`config.mk`:
```
export PLATFORM = ihp-sg13g2
export DESIGN_NAME = map_write_arbiter
export DESIGN_NICKNAME = d
export VERILOG_FILES = /design/src/rtl/display_pkg.sv /design/src/rtl/rr_arbiter2.sv /design/src/rtl/map_write_arbiter.sv
export SDC_FILE = /design/constraint.sdc
export NUM_CORES = 2
export LEC_CHECK = 0
export ABC_CLOCK_PERIOD_IN_PS = 3250
export BUFFER_PORTS_ARGS = -buffer_cell sg13g2_buf_4
export CORE_ASPECT_RATIO = 1.25
export CORE_MARGIN = 20
export CORE_UTILIZATION = 50
export CTS_CLUSTER_SIZE = 4
export DETAILED_ROUTE_END_ITERATION = 16
export GPL_TIMING_DRIVEN = 0
export PLACE_DENSITY = 0.75
export REMOVE_ABC_BUFFERS = 1
export SLEW_MARGIN = 25
export SYNTH_ARGS = -nofsm -noshare
export SYNTH_HDL_FRONTEND = slang
export SYNTH_HIERARCHICAL = 1
export SYNTH_SLANG_ARGS = --single-unit
```
`constraint.sdc`:
```
create_clock -name clk -period 3.25 [get_ports clk]
set_input_delay 0.4875 -clock clk [delete_from_list [all_inputs] [get_ports clk]]
set_output_delay 0.4875 -clock clk [all_outputs]
set_load 0.01 [all_outputs]
```
`src/rtl/display_pkg.sv`:
```
`default_nettype none
// ============================================================================
// Package     : display_pkg
// Description : Shared constants and types for the card-map display path:
//               map geometry, card-code range, arbiter FSM states and
//               requester identifiers.
// Revision    : 1.0 - initial release
// ============================================================================
package display_pkg;

  localparam int ROWS       = 8;
  localparam int COLS       = 18;
  localparam int CARD_W     = 6;
  localparam int NUM_POS    = ROWS * COLS;
  localparam int EMPTY_CODE = 63;
  // Valid card codes are 0 .. CARD_LIMIT-1.
  localparam int CARD_LIMIT = 54;

  typedef enum logic [1:0] {
    ST_IDLE  = 2'd0,
    ST_ACK   = 2'd1,
    ST_CLEAR = 2'd2
  } state_t;

  typedef enum logic {
    REQ_LOC = 1'b0,
    REQ_REM = 1'b1
  } req_id_t;

endpackage
`default_nettype wire

```
`src/rtl/rr_arbiter2.sv`:
```
`default_nettype none
// ============================================================================
// Module      : rr_arbiter2
// Description : Two-input round-robin arbiter. Grant is combinational; the
//               last-grant register advances only when update_i confirms
//               that the offered grant was taken.
// Ports       : clk, rst (async active-low)
//               req_loc_i / req_rem_i : request levels
//               update_i              : grant consumed this cycle
//               gnt_valid_o, gnt_id_o : offered grant
// Revision    : 1.0 - initial release
// ============================================================================
module rr_arbiter2
  import display_pkg::*;
(
  input  logic    clk,
  input  logic    rst,
  input  logic    req_loc_i,
  input  logic    req_rem_i,
  input  logic    update_i,
  output logic    gnt_valid_o,
  output req_id_t gnt_id_o
);

  req_id_t last_q;

  always_ff @(posedge clk or negedge rst) begin
    if (!rst) begin
      // Starting from REM makes LOC win the first tie.
      last_q <= REQ_REM;
    end else if (update_i && gnt_valid_o) begin
      last_q <= gnt_id_o;
    end
  end

  always_comb begin
    gnt_valid_o = req_loc_i | req_rem_i;
    gnt_id_o    = REQ_LOC;
    if (req_loc_i && req_rem_i) begin
      gnt_id_o = (last_q == REQ_LOC) ? REQ_REM : REQ_LOC;
    end else if (req_rem_i) begin
      gnt_id_o = REQ_REM;
    end
  end

endmodule
`default_nettype wire

```
`src/rtl/map_write_arbiter.sv`:
```
`default_nettype none
// ============================================================================
// Module      : map_write_arbiter
// Description : Owns the card map and selection mask. Arbitrates the single
//               map write port between the local game FSM and the interboard
//               receiver (round robin, req/ack), sequences full-map clears
//               one entry per cycle and applies local selection toggles.
// Ports       : clk, rst (async active-low)
//               loc_req/loc_pos/loc_card -> loc_ack   local write handshake
//               rem_req/rem_pos/rem_card -> rem_ack   interboard write
//               clr_req -> busy, clr_done             full-map clear
//               tog_req/tog_pos                       selection toggle
//               err_pos                               out-of-range write
//               map, sel_card                         flat display buses
// Revision    : 1.0 - initial release
// ============================================================================
module map_write_arbiter
  import display_pkg::*;
#(
  parameter int ROWS       = display_pkg::ROWS,
  parameter int COLS       = display_pkg::COLS,
  parameter int CARD_W     = display_pkg::CARD_W,
  parameter int EMPTY_CODE = display_pkg::EMPTY_CODE
) (
  input  logic                        clk,
  input  logic                        rst,
  input  logic                        loc_req,
  input  logic [7:0]                  loc_pos,
  input  logic [CARD_W-1:0]           loc_card,
  output logic                        loc_ack,
  input  logic                        rem_req,
  input  logic [7:0]                  rem_pos,
  input  logic [CARD_W-1:0]           rem_card,
  output logic                        rem_ack,
  input  logic                        clr_req,
  output logic                        clr_done,
  input  logic                        tog_req,
  input  logic [7:0]                  tog_pos,
  output logic                        busy,
  output logic                        err_pos,
  output logic [ROWS*COLS*CARD_W-1:0] map,
  output logic [ROWS*COLS-1:0]        sel_card
);

  localparam int                c_NUM   = ROWS * COLS;
  localparam int                c_MAP_W = c_NUM * CARD_W;
  localparam int                c_IW    = $clog2(c_MAP_W);
  localparam logic [7:0]        c_NUM8  = 8'(c_NUM);
  localparam logic [7:0]        c_LAST8 = 8'(c_NUM - 1);
  localparam logic [CARD_W-1:0] c_EMPTY = CARD_W'(EMPTY_CODE);

  state_t               state_q, state_d;
  logic [7:0]           cnt_q, cnt_d;
  logic                 clr_pend_q, clr_pend_d;
  logic [c_MAP_W-1:0]   map_q, map_d;
  logic [c_NUM-1:0]     sel_q, sel_d;
  logic                 loc_ack_q, loc_ack_d;
  logic                 rem_ack_q, rem_ack_d;
  logic                 clr_done_q, clr_done_d;
  logic                 busy_q, busy_d;
  logic                 err_q, err_d;

  logic                 w_gnt_valid;
  req_id_t              w_gnt_id;
  logic                 w_gnt_take;
  logic [7:0]           w_pos;
  logic [CARD_W-1:0]    w_card;
  logic [c_IW-1:0]      w_wr_base;
  logic [c_IW-1:0]      w_clr_base;

  // Grants are only consumed in IDLE when no clear is waiting.
  assign w_gnt_take = (state_q == ST_IDLE) && !clr_pend_q && w_gnt_valid;

  rr_arbiter2 u_arb (
    .clk         (clk),
    .rst         (rst),
    .req_loc_i   (loc_req),
    .req_rem_i   (rem_req),
    .update_i    (w_gnt_take),
    .gnt_valid_o (w_gnt_valid),
    .gnt_id_o    (w_gnt_id)
  );

  assign w_pos      = (w_gnt_id == REQ_LOC) ? loc_pos  : rem_pos;
  assign w_card     = (w_gnt_id == REQ_LOC) ? loc_card : rem_card;
  assign w_wr_base  = c_IW'(w_pos) * c_IW'(CARD_W);
  assign w_clr_base = c_IW'(cnt_q) * c_IW'(CARD_W);

  always_ff @(posedge clk or negedge rst) begin
    if (!rst) begin
      state_q    <= ST_IDLE;
      cnt_q      <= 8'd0;
      clr_pend_q <= 1'b0;
      map_q      <= {c_NUM{c_EMPTY}};
      sel_q      <= '0;
      loc_ack_q  <= 1'b0;
      rem_ack_q  <= 1'b0;
      clr_done_q <= 1'b0;
      busy_q     <= 1'b0;
      err_q      <= 1'b0;
    end else begin
      state_q    <= state_d;
      cnt_q      <= cnt_d;
      clr_pend_q <= clr_pend_d;
      map_q      <= map_d;
      sel_q      <= sel_d;
      loc_ack_q  <= loc_ack_d;
      rem_ack_q  <= rem_ack_d;
      clr_done_q <= clr_done_d;
      busy_q     <= busy_d;
      err_q      <= err_d;
    end
  end

  always_comb begin
    state_d    = state_q;
    cnt_d      = cnt_q;
    map_d      = map_q;
    sel_d      = sel_q;
    busy_d     = busy_q;
    loc_ack_d  = 1'b0;
    rem_ack_d  = 1'b0;
    clr_done_d = 1'b0;
    err_d      = 1'b0;
    // A clear request arriving during CLEAR merges into the running clear.
    clr_pend_d = clr_pend_q | (clr_req && (state_q != ST_CLEAR));

    // Toggle is applied first so that a same-edge granted write overrides it.
    if (tog_req && (state_q != ST_CLEAR) && (tog_pos < c_NUM8)) begin
      sel_d[tog_pos] = ~sel_q[tog_pos];
    end

    unique case (state_q)
      ST_IDLE: begin
        if (clr_pend_q) begin
          state_d    = ST_CLEAR;
          cnt_d      = 8'd0;
          busy_d     = 1'b1;
          clr_pend_d = 1'b0;
        end else if (w_gnt_valid) begin
          if (w_pos < c_NUM8) begin
            map_d[w_wr_base +: CARD_W] = w_card;
            sel_d[w_pos]               = 1'b0;
          end else begin
            err_d = 1'b1;
          end
          loc_ack_d = (w_gnt_id == REQ_LOC);
          rem_ack_d = (w_gnt_id == REQ_REM);
          state_d   = ST_ACK;
        end
      end

      ST_ACK: begin
        state_d = ST_IDLE;
      end

      ST_CLEAR: begin
        map_d[w_clr_base +: CARD_W] = c_EMPTY;
        sel_d[cnt_q]                = 1'b0;
        cnt_d                       = cnt_q + 8'd1;
        if (cnt_q == c_LAST8) begin
          busy_d     = 1'b0;
          clr_done_d = 1'b1;
          state_d    = ST_IDLE;
        end
      end

      default: begin
        state_d = ST_IDLE;
      end
    endcase
  end

  assign loc_ack  = loc_ack_q;
  assign rem_ack  = rem_ack_q;
  assign clr_done = clr_done_q;
  assign busy     = busy_q;
  assign err_pos  = err_q;
  assign map      = map_q;
  assign sel_card = sel_q;

endmodule
`default_nettype wire

```
==> impl_metrics.toml <==
[final_layout]
fin_area_sq_um = 139000
fin_util_pct = 67.5
n_fill_cell = 9288
nNetsFinal = 8595
drive_gt1_share_pct = 25.1
area_growth_pct = 33.9

[timing]
rsz0062_at_grt = "true"
fin_ws_ns = -0.183
finalHoldViolCount = 0
max_freq_ghz = 0.291
worst_pin_slew_ns = 1.28
setup_viol = 163
maxSlewViolCount = 0
fin_skew_ns = 0.0127
slew_headroom_pct = 48.9
min_period_over_period_pct = 106
period_minus_slack_ns = 3.43
drv_fanout = 1

[floorplanning]
ioPinCount = 1055
coreArea_sq_um = 206000
rows = 134
n_tap_cell = 0
initial_core_util_pct = 50.4
dieArea_sq_um = 246000
die_h_um = 550
fp.dieW_um = 448

[place]
post-place-ws_ns = -3.03
dp_hpwl_um = 365000
port_buffers = 1054
gp_congestion = 0.651
place_area_sq_um = 116000

[logic_synthesis]
synth.avg_cell_area_sq_um = 15.0
synth_area_leader_cell = "dfrbpq_1"
ys_warn_count = 4
synth_cell_types = 39
seq_area_frac_synth_pct = 48.4
syn-cell-area_sq_um = 104000
synthTopCellsByArea = "dfrbpq_1, o21ai_1, a21oi_1"
synth_commonest_cells = "dfrbpq_1, inv_1, o21ai_1"
ys_seq_elements = 1025
synth_top_cell_area_share_pct = 48.4
yosysMostFrequentCell = "dfrbpq_1"
syn-instance-count = 6909
ys.flop_type = "dfrbpq_1"

[clock_network]
cts_tree = "done"
htreeDepth = 6
clkTransAtPathRegs_ns = 0.02
hold_buffers = 0
cts-buffers-inserted = 338
clockBufferDepth = 4
clk_latency_ns = 0.43
ctsRootBufferMaster = "buf_16"
cts.sinks = 1025

[drt]
drc = 0
ant_nets = 0
num_vias = 65600
drtPass1Iterations = 5
drt-vias-per-instance = 7.67
drt-total-wl_um = 464000
metal2Wirelength_um = 172000
drt_iter0_markers = 8932
routedWlPerCell_um = 54.2
wl_metal4_um = 77400
dr_wl_metal3_um = 198000

[global_route]
overflow = 0
grt_pass1_vias = 59300
grt.total_usage_pct = 23.1
grt_pass1_wl_um = 603000
grt_max_degree = 17
antenna_found_initial = 4

[power]
powerDensity_nw_per_um2 = 431
vdd_ir_drop_max_v = 0.0142
leakage_nw = 5490

[worst_setup_path]
required_ns = 3.56
arrival_ns = 3.74
startpoint_type = "flip-flop"
worstSetupEndpointType = "flip-flop"
cp_max_fo = 8
crit_type = "flip-flop to flip-flop"
regToRegSetupSlack_ns = -0.18

[job]
cap_violations = 0

[run_status]
run_status = "finished with violations"
violations = "fanout limit, setup timing"

[hold_path]
hp-class = "primary input to flip-flop"
## path summary, 6_finish.rpt
check | start | endpoint | cells past startpoint
worst max-delay path | u_arb/last_q | map[130] | 24
worst min-delay path | loc_req | u_arb/last_q | 3
worst max register to register | u_arb/last_q | map[130] | 24
worst min register to register | map[774] | map[774] | 2
max in group asynchronous | rst | map[729] | 7
min in group asynchronous | rst | map[844] | 4
## metal layers
metal   global-route usage (%)  part of all wire, %  up-vias
Metal1                       -                    -    26700
Metal2                    47.8                   37    31000
Metal3                    36.5                   43     6702
Metal4                    8.02                   17     1232
Metal5                    1.88                  3.5        -
## per-stage QoR
stage	total power, W	std cells	hold slack (ns)	TNS (ns)
floorplan	0.0275	6064	0.261	-457.37
global placement	0.0363	7118	0.272	-7160.19
detailed placement	0.0370	7838	0.277	-2003.02
CTS	0.0584	8424	0.150	-0.00391
global route	0.0609	8557	0.156	-8.55
finish	0.0600	8560	0.262	-4.65
## cell families (layout without fill, tap and decap cells)
kind of cell / count (synthesis) / count (layout) / share of synthesized area [%]
compound gates: 1710 / 1710 / 16.8
xor+xnor: 25 / 25 / 0.349
buf+inv: 1744 / 3391 / 12.6
flops: 1025 / 1025 / 48.4
mux: 145 / 145 / 3.40
other cells: 0 / 4 / 0
simple gates: 2260 / 2260 / 18.5
## critical path, stage by stage, from the launching register on
cell and delay (ns):
dfrbpq_2 0.18, nand2b_1 0.09, and2_2 0.15, buf_8 0.10, buf_8 0.07, buf_8 0.08, buf_16 0.08, buf_16 0.08
buf_16 0.08, mux2_1 0.17, buf_8 0.10, buf_1 0.07, buf_4 0.10, nor2b_2 0.05, a221oi_1 0.26, buf_1 0.14
buf_1 0.07, buf_1 0.08, a21oi_2 0.07, buf_8 0.10, nor4_1 0.36, nand2_1 0.29, o21ai_1 0.30, and2_1 0.17
o21ai_1 0.07
## power by group
| group | internal [W] | total (W) | switching (W) |
|---|---|---|---|
| combinational | 0.00617 | 0.0163 | 0.0101 |
| clock | 0.0152 | 0.0209 | 0.00571 |
| sequential | 0.0215 | 0.0228 | 0.00125 |
## cell type report
class	instances	area (sq um)	share of cell area, %
Sequential cell	1025	50200	36.1
Multi-Input combinational cell	4140	41500	29.9
Timing Repair Buffer	2149	26900	19.4
Clock buffer	341	15500	11.1
Inverter	899	4900	3.52
Antenna cell	4	21.8	0.0157
Clock inverter	2	12.7	0.00913
## flip-flops by register name (all words and copies together) (netlist names)
register / flops
loc_ack: 1
sel_card: 144
rem_ack: 1
cnt_q: 8
state_q: 2
busy: 1
clr_done: 1
map: 864
clr_pend_q: 1
err_pos: 1
u_arb/last_q: 1
## cells in the final DEF, fill, tap and decap left out, types with 5 or more instances in the layout
cell      instances
nor2b_2           6
nor4_2           16
nor2_1          471
mux4_1           45
buf_2           142
or2_1            34
buf_4          1184
nor2_2          101
and3_2            6
xor2_1            5
mux2_1           96
or3_1            34
buf_8           123
and3_1           13
xnor2_1          20
a21oi_2          20
a21oi_1         554
a21o_1          238
buf_16          353
nor3_2           57
a22oi_1         109
o21ai_1         642
nand2_2          93
nand4_1          17
dfrbpq_1       1024
buf_1           688
nand2_1         523
and2_2           25
nor3_1          212
nor2b_1         100
nand2b_1         90
and2_1          144
nor4_1           28
or2_2             5
nand3b_1         19
nand3_1         254
a221oi_1        145
inv_1           897
## repair_timing
| item | CTS | global route |
|---|---|---|
| pin swaps | 125 | 83 |
| setup buffers | 266 | 155 |
| endpoints found under the setup margin | 956 | 907 |
| resized for setup | 492 | 238 |
Power figures use the tool's default switching activity.
